File: src/rtl/otter_crypto_unit_if.sv
// Request/response bundle between the OTTER control unit and the crypto unit.
interface otter_crypto_unit_if;
   logic        CRYPTO_START;
   logic        CRYPTO_SEL;
   logic [31:0] CRYPTO_DATA;
   logic [31:0] CRYPTO_KEY;
   logic [31:0] CRYPTO_RESULT;
   logic        CRYPTO_BUSY;
   logic        CRYPTO_DONE;

   modport master (
      output CRYPTO_START, CRYPTO_SEL, CRYPTO_DATA, CRYPTO_KEY,
      input  CRYPTO_RESULT, CRYPTO_BUSY, CRYPTO_DONE
   );

   modport slave (
      input  CRYPTO_START, CRYPTO_SEL, CRYPTO_DATA, CRYPTO_KEY,
      output CRYPTO_RESULT, CRYPTO_BUSY, CRYPTO_DONE
   );
endinterface

File: src/rtl/otter_crypto_unit.sv
// Iterative 32-bit Feistel encrypt/decrypt unit for the OTTER ENCRY instructions,
// one round per clock, result held until the next completion.
//
// state  | meaning
// S_IDLE | waiting for CRYPTO_START; operands latched on the accepting edge
// S_RUN  | one Feistel round per edge; last round writes RESULT and pulses DONE
module otter_crypto_unit #(
   parameter int ROUNDS = 8
) (
   input logic                CLK,
   input logic                RST,
   otter_crypto_unit_if.slave bus
);

   localparam logic [0:0] S_IDLE   = 1'b0;
   localparam logic [0:0] S_RUN    = 1'b1;
   localparam logic [7:0] CNT_LAST = 8'(ROUNDS - 1);

   logic [0:0]  state_q;
   logic [15:0] l_q;
   logic [15:0] r_q;
   logic [31:0] key_q;
   logic        sel_q;
   logic [7:0]  cnt_q;
   logic [31:0] result_q;
   logic        done_q;

   logic [15:0] round_key;
   logic [15:0] f_in;
   logic [15:0] f_out;
   logic [15:0] l_nxt;
   logic [15:0] r_nxt;
   logic        last_round;

   // Decrypt walks the counter downward, so the round function input swaps halves.
   always_comb begin
      round_key  = (cnt_q[0] ? key_q[31:16] : key_q[15:0]) ^ {8'h00, cnt_q};
      f_in       = sel_q ? l_q : r_q;
      f_out      = {f_in[12:0], f_in[15:13]} ^ round_key;
      l_nxt      = r_q;
      r_nxt      = l_q ^ f_out;
      if (sel_q) begin
         l_nxt = r_q ^ f_out;
         r_nxt = l_q;
      end
      last_round = sel_q ? (cnt_q == 8'd0) : (cnt_q == CNT_LAST);
   end

   always_ff @(posedge CLK or posedge RST) begin
      if (RST) begin
         state_q  <= S_IDLE;
         l_q      <= 16'h0000;
         r_q      <= 16'h0000;
         key_q    <= 32'h0000_0000;
         sel_q    <= 1'b0;
         cnt_q    <= 8'd0;
         result_q <= 32'h0000_0000;
         done_q   <= 1'b0;
      end else begin
         done_q <= 1'b0;
         case (state_q)
            S_IDLE: begin
               if (bus.CRYPTO_START) begin
                  l_q     <= bus.CRYPTO_DATA[31:16];
                  r_q     <= bus.CRYPTO_DATA[15:0];
                  key_q   <= bus.CRYPTO_KEY;
                  sel_q   <= bus.CRYPTO_SEL;
                  cnt_q   <= bus.CRYPTO_SEL ? CNT_LAST : 8'd0;
                  state_q <= S_RUN;
               end
            end
            S_RUN: begin
               l_q <= l_nxt;
               r_q <= r_nxt;
               if (last_round) begin
                  result_q <= {l_nxt, r_nxt};
                  done_q   <= 1'b1;
                  state_q  <= S_IDLE;
               end else begin
                  cnt_q <= sel_q ? (cnt_q - 8'd1) : (cnt_q + 8'd1);
               end
            end
            default: state_q <= S_IDLE;
         endcase
      end
   end

   assign bus.CRYPTO_RESULT = result_q;
   assign bus.CRYPTO_BUSY   = (state_q == S_RUN);
   assign bus.CRYPTO_DONE   = done_q;

endmodule

File: src/flat_wrapper.sv
// flat-port wrapper written by rule: the top's interface ports become plain ports
module otter_crypto_unit_flat 
#(
   parameter int ROUNDS = 8
)
  (CLK, RST, bus_CRYPTO_START, bus_CRYPTO_SEL, bus_CRYPTO_DATA, bus_CRYPTO_KEY, bus_CRYPTO_RESULT, bus_CRYPTO_BUSY, bus_CRYPTO_DONE);
  otter_crypto_unit_if bus_i ();
  input logic CLK;
  input logic RST;
  input wire logic [$bits(bus_i.CRYPTO_START)-1:0] bus_CRYPTO_START;
  input wire logic [$bits(bus_i.CRYPTO_SEL)-1:0] bus_CRYPTO_SEL;
  input wire logic [$bits(bus_i.CRYPTO_DATA)-1:0] bus_CRYPTO_DATA;
  input wire logic [$bits(bus_i.CRYPTO_KEY)-1:0] bus_CRYPTO_KEY;
  output wire logic [$bits(bus_i.CRYPTO_RESULT)-1:0] bus_CRYPTO_RESULT;
  output wire logic [$bits(bus_i.CRYPTO_BUSY)-1:0] bus_CRYPTO_BUSY;
  output wire logic [$bits(bus_i.CRYPTO_DONE)-1:0] bus_CRYPTO_DONE;
  assign bus_i.CRYPTO_START = bus_CRYPTO_START;
  assign bus_i.CRYPTO_SEL = bus_CRYPTO_SEL;
  assign bus_i.CRYPTO_DATA = bus_CRYPTO_DATA;
  assign bus_i.CRYPTO_KEY = bus_CRYPTO_KEY;
  assign bus_CRYPTO_RESULT = bus_i.CRYPTO_RESULT;
  assign bus_CRYPTO_BUSY = bus_i.CRYPTO_BUSY;
  assign bus_CRYPTO_DONE = bus_i.CRYPTO_DONE;
  otter_crypto_unit #(.ROUNDS(ROUNDS)) u_core (.CLK(CLK), .RST(RST), .bus(bus_i));
endmodule
File: config.mk
export PLATFORM = ihp-sg13g2
export DESIGN_NAME = otter_crypto_unit_flat
export DESIGN_NICKNAME = d
export VERILOG_FILES = /design/src/rtl/otter_crypto_unit_if.sv /design/src/rtl/otter_crypto_unit.sv /design/src/flat_wrapper.sv
export SDC_FILE = /design/constraint.sdc
export NUM_CORES = 1
export LEC_CHECK = 0
export BUFFER_PORTS_ARGS = -buffer_cell sg13g2_buf_2
export CAP_MARGIN = 40
export CELL_PAD_IN_SITES_DETAIL_PLACEMENT = 1
export CELL_PAD_IN_SITES_GLOBAL_PLACEMENT = 1
export CORE_MARGIN = 20
export CORE_UTILIZATION = 47
export CTS_CLUSTER_DIAMETER = 200
export DETAILED_ROUTE_END_ITERATION = 7
export GPL_ROUTABILITY_DRIVEN = 0
export PLACE_DENSITY = 0.91
export SLEW_MARGIN = 0
export SYNTH_ARGS = -nofsm -noshare
export SYNTH_HDL_FRONTEND = slang
export SYNTH_SLANG_ARGS = --single-unit
export TNS_END_PERCENT = 50
File: constraint.sdc
create_clock -name CLK -period 3 [get_ports CLK]
set_clock_uncertainty 0.1 [all_clocks]
set_input_delay 0.15 -clock CLK [delete_from_list [all_inputs] [get_ports CLK]]
set_output_delay 0.15 -clock CLK [all_outputs]
set_load 0.1 [all_outputs]
# ---- Word-level counts from Yosys, hierarchy flattened
# Cells that the tools add are included.
dict set report word_totals {
  register_bits 107
  latchBits 0
  ramBits 0
  mem_bits_ro 0
  in_bits 68
  wordCells 41
  memories 0
}
dict set report op_classes {
  add_sub_neg 2
  multipliers 0
  div_mod_pow 0
  order_cmp 0
  n_eq_ne 3
  shift 0
  mux 19
  bitwise 5
  n_reduce_logical 4
}
# cell n
set op_table {}
lappend op_table {{16-bit 2-to-1 mux} 6}
lappend op_table {{16-bit case mux with 2 select lines} 2}
lappend op_table {{16-bit XOR} 3}
lappend op_table {{8-bit 2-to-1 mux} 3}
lappend op_table {{8-bit case mux with 2 select lines} 1}
lappend op_table {{16-bit by 8-bit XOR with 16-bit output} 1}
lappend op_table {{8-bit by 1-bit adder with 8-bit output (second input constant)} 1}
lappend op_table {{8-bit by 3-bit equality test with 1-bit output (second input constant)} 1}
lappend op_table {{8-bit logical NOT} 1}
lappend op_table {{8-bit by 1-bit subtractor with 8-bit output (second input constant)} 1}
lappend op_table {{2-bit AND reduction} 3}
lappend op_table {{1-bit 2-to-1 mux} 5}
lappend op_table {{2-bit != test (second input constant)} 2}
lappend op_table {{3-bit 2-to-1 mux} 1}
lappend op_table {{1-bit case mux with 2 select lines} 1}
lappend op_table {{1-bit NOT} 1}

# ---- Longest topological paths before layout
# Gate-level depths: netlist (run 1).
dict set report depth {
  ltp_word 6
  mapped_depth 8
}

# ---- Worst setup path before layout (run 1)
# No wires, ideal clock.
dict set report synth_timing {
  kind {reg2reg}
  start {reg u_core.state_q (netlist: u_core.bus.CRYPTO_BUSY)}
  end {reg u_core.result_q[15] (netlist: u_core.bus.CRYPTO_RESULT[15])}
  setup_time_ps 128
  t_arrival_ps 1120
  slack_ps 1652
  stages_incl_launch_ff 7
  n_path_buf 3
  period_less_slack_ps 1348
  cell_sequence {dfrbpq_1 > and4_2 > nand2b_2 > buf_8 > buf_16 > buf_16 > o21ai_1}
}
dict set report synth_via {
  elab_chain_cells 1
}
# item line
set synth_rtl {}
lappend synth_rtl {{from (decl)} otter_crypto_unit.sv:19} ;# logic [0:0] state_q;
lappend synth_rtl {{from (signal assigned)} otter_crypto_unit.sv:51} ;# state_q <= S_IDLE;
lappend synth_rtl {{from (signal assigned)} otter_crypto_unit.sv:69} ;# state_q <= S_RUN;
lappend synth_rtl {{from (signal assigned)} otter_crypto_unit.sv:78} ;# state_q <= S_IDLE;
lappend synth_rtl {{2-bit AND reduction (no source line)} --}
lappend synth_rtl {{to (signal assigned)} otter_crypto_unit.sv:76} ;# result_q <= {l_nxt, r_nxt};
lappend synth_rtl {{to (decl)} otter_crypto_unit.sv:25} ;# logic [31:0] result_q;
# Every way passes these cells.
# A chain may end at the register's enable or synchronous reset.

# ---- Worst setup path after layout (run 1)
dict set report layout_timing {
  start {reg u_core.cnt_q[1]}
  end {reg u_core.result_q[29] (netlist: u_core.bus.CRYPTO_RESULT[29])}
}
dict set report layout_via {
  elab_chain_cells 3
  elab_cells_between_ends 4
  classes_between {1 x eq/ne; 1 x mux; 2 x reduce/logical}
}
# item line
set layout_rtl {}
lappend layout_rtl {{from (decl)} otter_crypto_unit.sv:24} ;# logic [7:0] cnt_q;
lappend layout_rtl {{from (signal assigned)} otter_crypto_unit.sv:68} ;# cnt_q <= bus.CRYPTO_SEL ? CNT_LAST : 8'd0;
lappend layout_rtl {{from (signal assigned)} otter_crypto_unit.sv:80} ;# cnt_q <= sel_q ? (cnt_q - 8'd1) : (cnt_q + 8'd1);
lappend layout_rtl {{8-bit by 3-bit equality test with 1-bit output or 8-bit logical NOT (tied branches)} otter_crypto_unit.sv:46} ;# last_round = sel_q ? (cnt_q == 8'd0) : (cnt_q == CNT_LAST);
lappend layout_rtl {{1-bit 2-to-1 mux (*)} otter_crypto_unit.sv:46}
lappend layout_rtl {{2-bit AND reduction (no source line) (*)} --}
# Mark *: on every way between the ends. The rest lies on a longest branch, timed or not.

==> results of run 1 <==
==> synthesized netlist by cell type <==
| library cell | number |
|---|---|
| dfrbpq_1 | 107 |
| o21ai_1 | 90 |
| nand2_1 | 82 |
| mux2_1 | 67 |
| xnor2_1 | 47 |
| nor2_1 | 22 |
| inv_1 | 21 |
| nand3b_1 | 19 |
| buf_2 | 17 |
| nand3_1 | 15 |
| nand4_1 | 14 |
| nor4_1 | 14 |
| and4_1 | 12 |
| buf_1 | 12 |
| buf_4 | 11 |
| nor4_2 | 9 |
| a21o_1 | 7 |
| buf_16 | 7 |
| a21oi_1 | 6 |
| nor3_1 | 6 |
| buf_8 | 4 |
| a22oi_1 | 3 |
| and2_1 | 3 |
| nor2b_1 | 3 |
| or2_1 | 3 |
| xor2_1 | 3 |
| nand2b_2 | 2 |
| or4_1 | 2 |
| and3_1 | 1 |
| and4_2 | 1 |
| inv_2 | 1 |
| inv_4 | 1 |
| nand2_2 | 1 |
| nor3_2 | 1 |
| or3_1 | 1 |
==> registers in the layout (all words and copies together), names as in the netlist <==
name                      count
u_core.r_q                   16
u_core.l_q                   16
u_core.bus.CRYPTO_BUSY        1
u_core.cnt_q                  8
u_core.key_q                 32
u_core.bus.CRYPTO_RESULT     32
u_core.sel_q                  1
u_core.bus.CRYPTO_DONE        1
==> kinds of logic (layout without fill, tap and decap cells) <==
| group | count (synthesis) | in the layout | synth area share, % |
|---|---|---|---|
| DFF | 107 | 107 | 46.8 |
| muxes | 67 | 67 | 10.9 |
| and+or+nand+nor | 211 | 211 | 18.5 |
| AOI/OAI and AO/OA | 106 | 106 | 8.87 |
| xor gates and xnor gates | 50 | 50 | 6.49 |
| buffers and inverters | 74 | 254 | 8.45 |
==> final cells by class <==
class,instances,area share [%]
Timing Repair Buffer,209,15.2
Clock buffer,17,5.70
Inverter,23,1.01
Clock inverter,5,0.207
Sequential cell,107,39.8
Multi-Input combinational cell,434,38.0
==> per-layer routing <==
| layer | up-vias | part of all wire (%) | track usage (%) |
|---|---|---|---|
| Metal2 | 2606 | 56 | 28.1 |
| Metal1 | 2590 | - | - |
| Metal5 | - | 0.063 | 0 |
| Metal3 | 191 | 40 | 13.8 |
| Metal4 | 2 | 4.8 | 0.382 |
==> metrics by stage <==
step / instance area (um^2) / hold slack, ps / worst slack, ps / util [%]
final: 13200 / 15.1 / 1050 / 56.5
after global routing: 13200 / 7.16 / 899 / 56.5
after CTS: 13200 / 1.32 / 1090 / 56.5
after detailed placement: 11800 / 179 / 1100 / 50.8
after global placement: 11800 / 173 / 1270 / 50.8
after floorplan: 11200 / 179 / 704 / -
==> placed cells by master (no fill, tap or decap) <==
cell / count
dfrbpq_1: 107
buf_2: 101
o21ai_1: 90
nand2_1: 82
buf_1: 75
mux2_1: 67
xnor2_1: 47
dlygate4sd3_1: 33
inv_1: 26
nor2_1: 22
nand3b_1: 19
buf_16: 16
nand3_1: 15
nor4_1: 14
nand4_1: 14
and4_1: 12
nor4_2: 9
a21o_1: 7
a21oi_1: 6
nor3_1: 6
and2_1: 3
or2_1: 3
nor2b_1: 3
xor2_1: 3
a22oi_1: 3
nand2b_2: 2
or4_1: 2
inv_2: 1
and3_1: 1
nor3_2: 1
and4_2: 1
inv_4: 1
nand2_2: 1
or3_1: 1
buf_8: 1
==> critical path, delay by kind of cell (launching register included) <==
family / cells / cell delay, ps
DFF: 1 / 260
buffers and inverters: 5 / 930
AOI/OAI and AO/OA: 2 / 190
and+or+nand+nor: 3 / 340
==> worst min path at each step <==
stage,slack [ps],cells after the start,to
6_report,20,5,u_core.r_q[2]
2_1_floorplan,180,1,u_core.key_q[0]
3_5_place_dp,180,2,u_core.bus.CRYPTO_RESULT[23]
4_1_cts,1,5,u_core.l_q[2]
3_3_place_gp,170,2,u_core.bus.CRYPTO_RESULT[19]
5_1_grt,7,5,u_core.l_q[2]
==> where the power goes <==
| group | internal [W] | switching, W | total, W |
|---|---|---|---|
| Combinational | 0.00114 | 0.00195 | 0.00310 |
| Sequential | 0.00291 | 0.000420 | 0.00333 |
| Clock | 0.000803 | 0.000429 | 0.00123 |
| Total | 0.00486 | 0.00280 | 0.00766 |
==> metrics.md, run 1 <==
| Metric | Value |
|---|---|
| Syn-to-layout area delta | `17.5%` |
| Ys Warns | `1` |
| Worst EP arrival | `2010 ps` |
| Fin crit share | `64.9%` |
| Metal2 wire length | `roughly 16 mm` |
| Synth unique cells | `35` |
| Crit-path cells | `buf_1, nor3_1, a22oi_1, nand2b_2, buf_1, buf_1, buf_1, buf_1, nand2_1, o21ai_1` |
| Total setup buffers inserted after CTS | `0` |
| Wire per inst | `36.1 um` |
| Area of the multi-input gates | `5000 um^2` |
| Synthesized Nets | `683` |
| Failing checks | `max-fanout violations` |
| DRT Wirelength | `28.7 mm` |
| WP data required | `3060 ps` |
| Sequential standard cell area | `5240 um^2` |
| Synth top area share | `46.8%` |
| TritonCTS buffer count | `17` |
| Register area share after synthesis | `a little under half` |
| Die width | `194 um` |
| Reg2reg end | `u_core.bus.CRYPTO_RESULT[29]` |
| Critical path fanouts, max | `8` |
| Fin cells | `795` |
| Setup crit end | `u_core.bus.CRYPTO_RESULT[29]` |
| Min-delay worst type | `in2reg` |
| Hold buffer count at cts | `33` |
| Initial antenna violation count | `0` |
| Cell row count | `40` |
| Clock transition at path regs | `30 ps` |
| Least-Margin Pin Slew | `491 ps` |
| CP Launch Type | `flop` |
| Detailed-routed wire length on Metal3 | `11.4 mm` |
| Placed insts | `740` |
| PwrDens | `just under 600 nW/um^2` |
| Syn avg cell area | `18.2 um^2` |
| CTS tree | `done` |
| Crit end category | `flop` |
| Post-synth top area cell | `dfrbpq_1` |
| H-tree levels | `4` |
| RSZ-0062 raised after global routing | `false` |
| Root Driver | `buf_8` |
| DRC | `0` |
| Outcome | `finished with violations` |
| Hold path startpoint | `bus_CRYPTO_DATA[2]` |
| Max-fanout violation count | `1` |
| Synthesized instance count | `615` |
| Starting density of the core | `around 48%` |
| Mapped Area | `11,200 um^2` |
| # setup viols final | `0` |
| Fin. max-slew vios | `0` |
| Ranking of synthesized cells by area | `dfrbpq_1 47%, mux2_1 11%, o21ai_1 7.3%, xnor2_1 6.1%, nand2_1 5.3%` |
| Fin crit period | `roughly 1900 ps` |
| Synth Register Bits | `107` |
| N_taps | `0` |
| Vias | `between 5,000 and 6,000` |
| Max cap viols | `0` |
| Vias in the first global route | `5,493` |
| Sum Neg Setup Slack | `0 ps` |
| Clock sink count | `107` |
| First-pass GRT wire length | `42.3 mm` |
| Max incr delay on CP | `260 ps` |
| Worst Setup SP | `u_core.cnt_q[1]` |
| Nets | `860` |
| Slew HR | `80.4%` |
| Largest net degree at the start of global routing | `17` |
| Critical path's most frequent cell | `buf_1` |
| Number of antenna diodes | `0` |
| DR iter-0 viols | `371` |
| GR Overflow Total | `0` |
| Die Area | `37,800 um^2` |
| Fill cells | `~1,500` |
| Reg-to-Reg Start | `u_core.cnt_q[1]` |
| Worst-Skew Late Latency | `around 300 ps` |
| LEAKAGE | `roughly 650 nW` |
| Metal4 wire len | `1.36 mm` |
| Critical path type | `reg2reg` |
| Core footprint | `23,300 um^2` |
| Tot GR Track Use | `10.2%` |
| Io pins | `102` |
| Fin. Hold Viols | `0` |
| Port Buffers | `around 100` |
| CP max-delay cell | `dfrbpq_1` |
| Worst IR Drop VDD | `8.33 mV` |
| FF-to-FF setup slack | `1050 ps` |
| Final Power | `0.00766 W` |
| DP HPWL | `20.6 mm` |
| Via-to-Cell Ratio | `around 6.8` |
| Clock Path Buffers | `2` |
| Highest Clock Rate | `0.514 GHz` |
| FF-to-FF path depth | `10` |
| Share of cells above drive strength 1 | `16.9%` |
| DR pass1 iterations | `4` |
| Die height | `194 um` |
| Post-CTS Resized | `0` |
| Final antenna-violating net count | `0` |
Power figures use the tool's default switching activity.
==> run 2, diff against run 1 <==
Settings changed: CORE_UTILIZATION 47 to 42, PLACE_DENSITY 0.91 to 0.87.
Clock period 3 ns to 1.6 ns, I/O delays scaled along.
==> metrics.md, run 2 (synthesis gave the netlist of run 1 again) <==
| Metric | Value |
|---|---|
| DRT Wirelength | `27.8 mm (was 28.7 mm)` |
| Max incr delay on CP | `250 ps (was 260 ps)` |
| Worst Setup SP | `u_core.cnt_q[0] (was u_core.cnt_q[1])` |
| Pint | `0.00920 W (was 0.00486 W)` |
| Die Area | `41,300 um^2 (was 37,800 um^2)` |
| Metal4 wire len | `1.20 mm (was 1.36 mm)` |
| RSZ-0062 raised after global routing | `false (unchanged)` |
| Seq pwr share | `43.3% (was 43.5%)` |
| Cell row count | `42 (was 40)` |
| DP HPWL | `20.4 mm (was 20.6 mm)` |
| Worst IR Drop VDD | `8.89 mV (was 8.33 mV)` |
| Slew HR | `85.4% (was 80.4%)` |
| Share of cells above drive strength 1 | `17.2% (was 16.9%)` |
| Highest Clock Rate | `0.669 GHz (was 0.514 GHz)` |
| Crit path max-delay family | `buffers and inverters (unchanged)` |
| Hold path startpoint | `u_core.bus.CRYPTO_RESULT[23] (was bus_CRYPTO_DATA[2])` |
| Nets | `909 (was 860)` |
| Crit end category | `flop (unchanged)` |
| Io pins | `102 (unchanged)` |
| Most frequent cells in the layout | `109 x buf_2, 106 x dfrbpq_1, 90 x o21ai_1, 82 x nand2_1, 80 x buf_1 (was 107 x dfrbpq_1, 101 x buf_2, 90 x o21ai_1, 82 x nand2_1, 75 x buf_1)` |
| Worst-Skew Late Latency | `310 ps (was 300 ps)` |
| Syn-to-layout area delta | `23.9% (was 17.5%)` |
| CP Launch Type | `flop (unchanged)` |
| Tot GR Track Use | `8.94% (was 10.2%)` |
| Fin crit share | `93.4% (was 64.9%)` |
| Via-to-Cell Ratio | `6.34 (was 6.78)` |
| Final antenna-violating net count | `0 (unchanged)` |
| Max cap viols | `0 (unchanged)` |
| Outcome | `finished with violations (unchanged)` |
| Die height | `203 um (was 194 um)` |
| Worst EP arrival | `1550 ps (was 2010 ps)` |
| Final Util | `53.7% (was 56.5%)` |
| DR pass1 iterations | `4 (unchanged)` |
| Vias | `5,347 (was 5,389)` |
| GR Overflow Total | `0 (unchanged)` |
| Net Sw Frac | `35.8% (was 36.5%)` |
| Least-Margin Pin Slew | `367 ps (was 491 ps)` |
| Comb pwr share | `40.8% (was 40.4%)` |
| Wire per inst | `32.9 um (was 36.1 um)` |
| Fin. Hold Viols | `0 (unchanged)` |
| Critical path type | `reg2reg (unchanged)` |
| H-tree levels | `4 (unchanged)` |
| Port Buffers | `101 (unchanged)` |
| TritonCTS buffer count | `17 (unchanged)` |
| Failing checks | `max-fanout violations (unchanged)` |
| Final Power | `0.0143 W (was 0.00766 W)` |
| N_taps | `0 (unchanged)` |
| Vias in the first global route | `5,621 (was 5,493)` |
| Min-delay worst type | `reg2reg (was in2reg)` |
| Sw Pwr | `0.00513 W (was 0.00280 W)` |
| Die width | `203 um (was 194 um)` |
| Crit-path cells | `buf_2, nor3_1, a22oi_1, nand2b_2, buf_8, inv_4, buf_1, o21ai_1, nand3_1 (was buf_1, nor3_1, a22oi_1, nand2b_2, buf_1, buf_1, buf_1, buf_1, nand2_1, o21ai_1)` |
| Clock Path Buffers | `2 (unchanged)` |
| Max-fanout violation count | `1 (unchanged)` |
| Number of antenna diodes | `0 (unchanged)` |
| Cell Area, Placed | `11,900 um^2 (was 11,800 um^2)` |
| Fin crit period | `1490 ps (was 1950 ps)` |
| Initial antenna violation count | `0 (unchanged)` |
| Metal2 wire length | `15.4 mm (was 16.0 mm)` |
| WP data required | `1660 ps (was 3060 ps)` |
| Clock transition at path regs | `30 ps (about the same)` |
| Finished Cell Area | `13,900 um^2 (was 13,200 um^2)` |
| Root Driver | `buf_8 (unchanged)` |
| Core footprint | `25,800 um^2 (was 23,300 um^2)` |
| Critical path fanouts, max | `8 (unchanged)` |
| LEAKAGE | `765 nW (was 647 nW)` |
| PwrDens | `1030 nW/um^2 (was 583 nW/um^2)` |
| Clock sink count | `107 (unchanged)` |
| DR iter-0 viols | `326 (was 371)` |
| Most common cell after layout, fill and taps aside | `buf_2 (was dfrbpq_1)` |
| # setup viols final | `0 (unchanged)` |
| First-pass GRT wire length | `41.9 mm (was 42.3 mm)` |
| Starting density of the core | `43.3% (was 48.0%)` |
| Detailed-routed wire length on Metal3 | `11.2 mm (was 11.4 mm)` |
| Reg-to-Reg Start | `u_core.cnt_q[0] (was u_core.cnt_q[1])` |
| Clock share of power | `16.0% (was 16.1%)` |
| DRC | `0 (unchanged)` |
| Critical path buffers and inverters | `4 (was 5)` |
| Sum Neg Setup Slack | `0 ps (unchanged)` |
| Fin. max-slew vios | `0 (unchanged)` |
| Largest net degree at the start of global routing | `17 (unchanged)` |
| CP max-delay cell | `dfrbpq_2 (was dfrbpq_1)` |
| CTS tree | `done (unchanged)` |
-- run 2: changes by cell type in the layout (fill, tap and decap cells not counted), sizes merged --
cell / delta
dlygate4sd3: +35
buf: +14
-- run 2: repair_timing --
| action | in CTS | in global routing |
|---|---|---|
| resized for setup | 0 | 2 |
| endpoints found under the setup margin | 0 | 42 |
| hold endpoints to repair | 69 | 0 |
| setup buffers | 0 | 4 |
| hold buffers | 68 | 0 |
-- run 2: cell type report --
class                           count  area, um^2
Fill cell                        1699       12000
Timing Repair Buffer              258        2700
Sequential cell                   107        5240
Clock inverter                      5        27.2
Clock buffer                       17         749
Multi-Input combinational cell    434        5000
Inverter                           23         134
-- run 2: stage by stage --
step | setup slack (ps) | hold slack (ps) | cells
4_1_cts | 19.0 | 188 | 840
3_5_place_dp | 34.7 | 170 | 750
3_3_place_gp | 107 | 168 | 750
2_1_floorplan | 252 | 109 | 615
6_report | 105 | 187 | 844
5_1_grt | 18.9 | 208 | 844
-- run 2: power groups by stage --
stage,Combinational [W],Clock (W),Sequential [W]
3_5_place_dp,0.00560,0,0.00622
6_report,0.00584,0.00229,0.00620
3_3_place_gp,0.00533,0,0.00617
5_1_grt,0.00629,0.00242,0.00632
2_1_floorplan,0.00372,0,0.00696
4_1_cts,0.00578,0.00233,0.00621
-- run 2: per-layer routing --
| layer | GRT usage [%] | vias to the layer above | part of all wire, % |
|---|---|---|---|
| Metal1 | - | 2677 | - |
| Metal2 | 23.9 | 2504 | 55 |
| Metal3 | 12.8 | 166 | 40 |
| Metal4 | 0.308 | 0 | 4.3 |
| Metal5 | 0 | - | 0 |
-- run 2: path summary, 6_finish.rpt --
path	slack [ps]	endpoint	cells past startpoint
min in group asynchronous	360	u_core.key_q[27]	3
max	110	u_core.cnt_q[0]	9
max in group asynchronous	430	u_core.cnt_q[4]	5
max reg2reg	110	u_core.cnt_q[0]	9
min	190	u_core.bus.CRYPTO_RESULT[23]	2
min reg2reg	190	u_core.bus.CRYPTO_RESULT[23]	2
-- run 2: worst reg2reg max path: cells and delay by family, from the launching register on --
family          cells  stage delay (ps)
buf+inv             4              380
simple gates        3              360
flops               1              250
compound gates      2              270
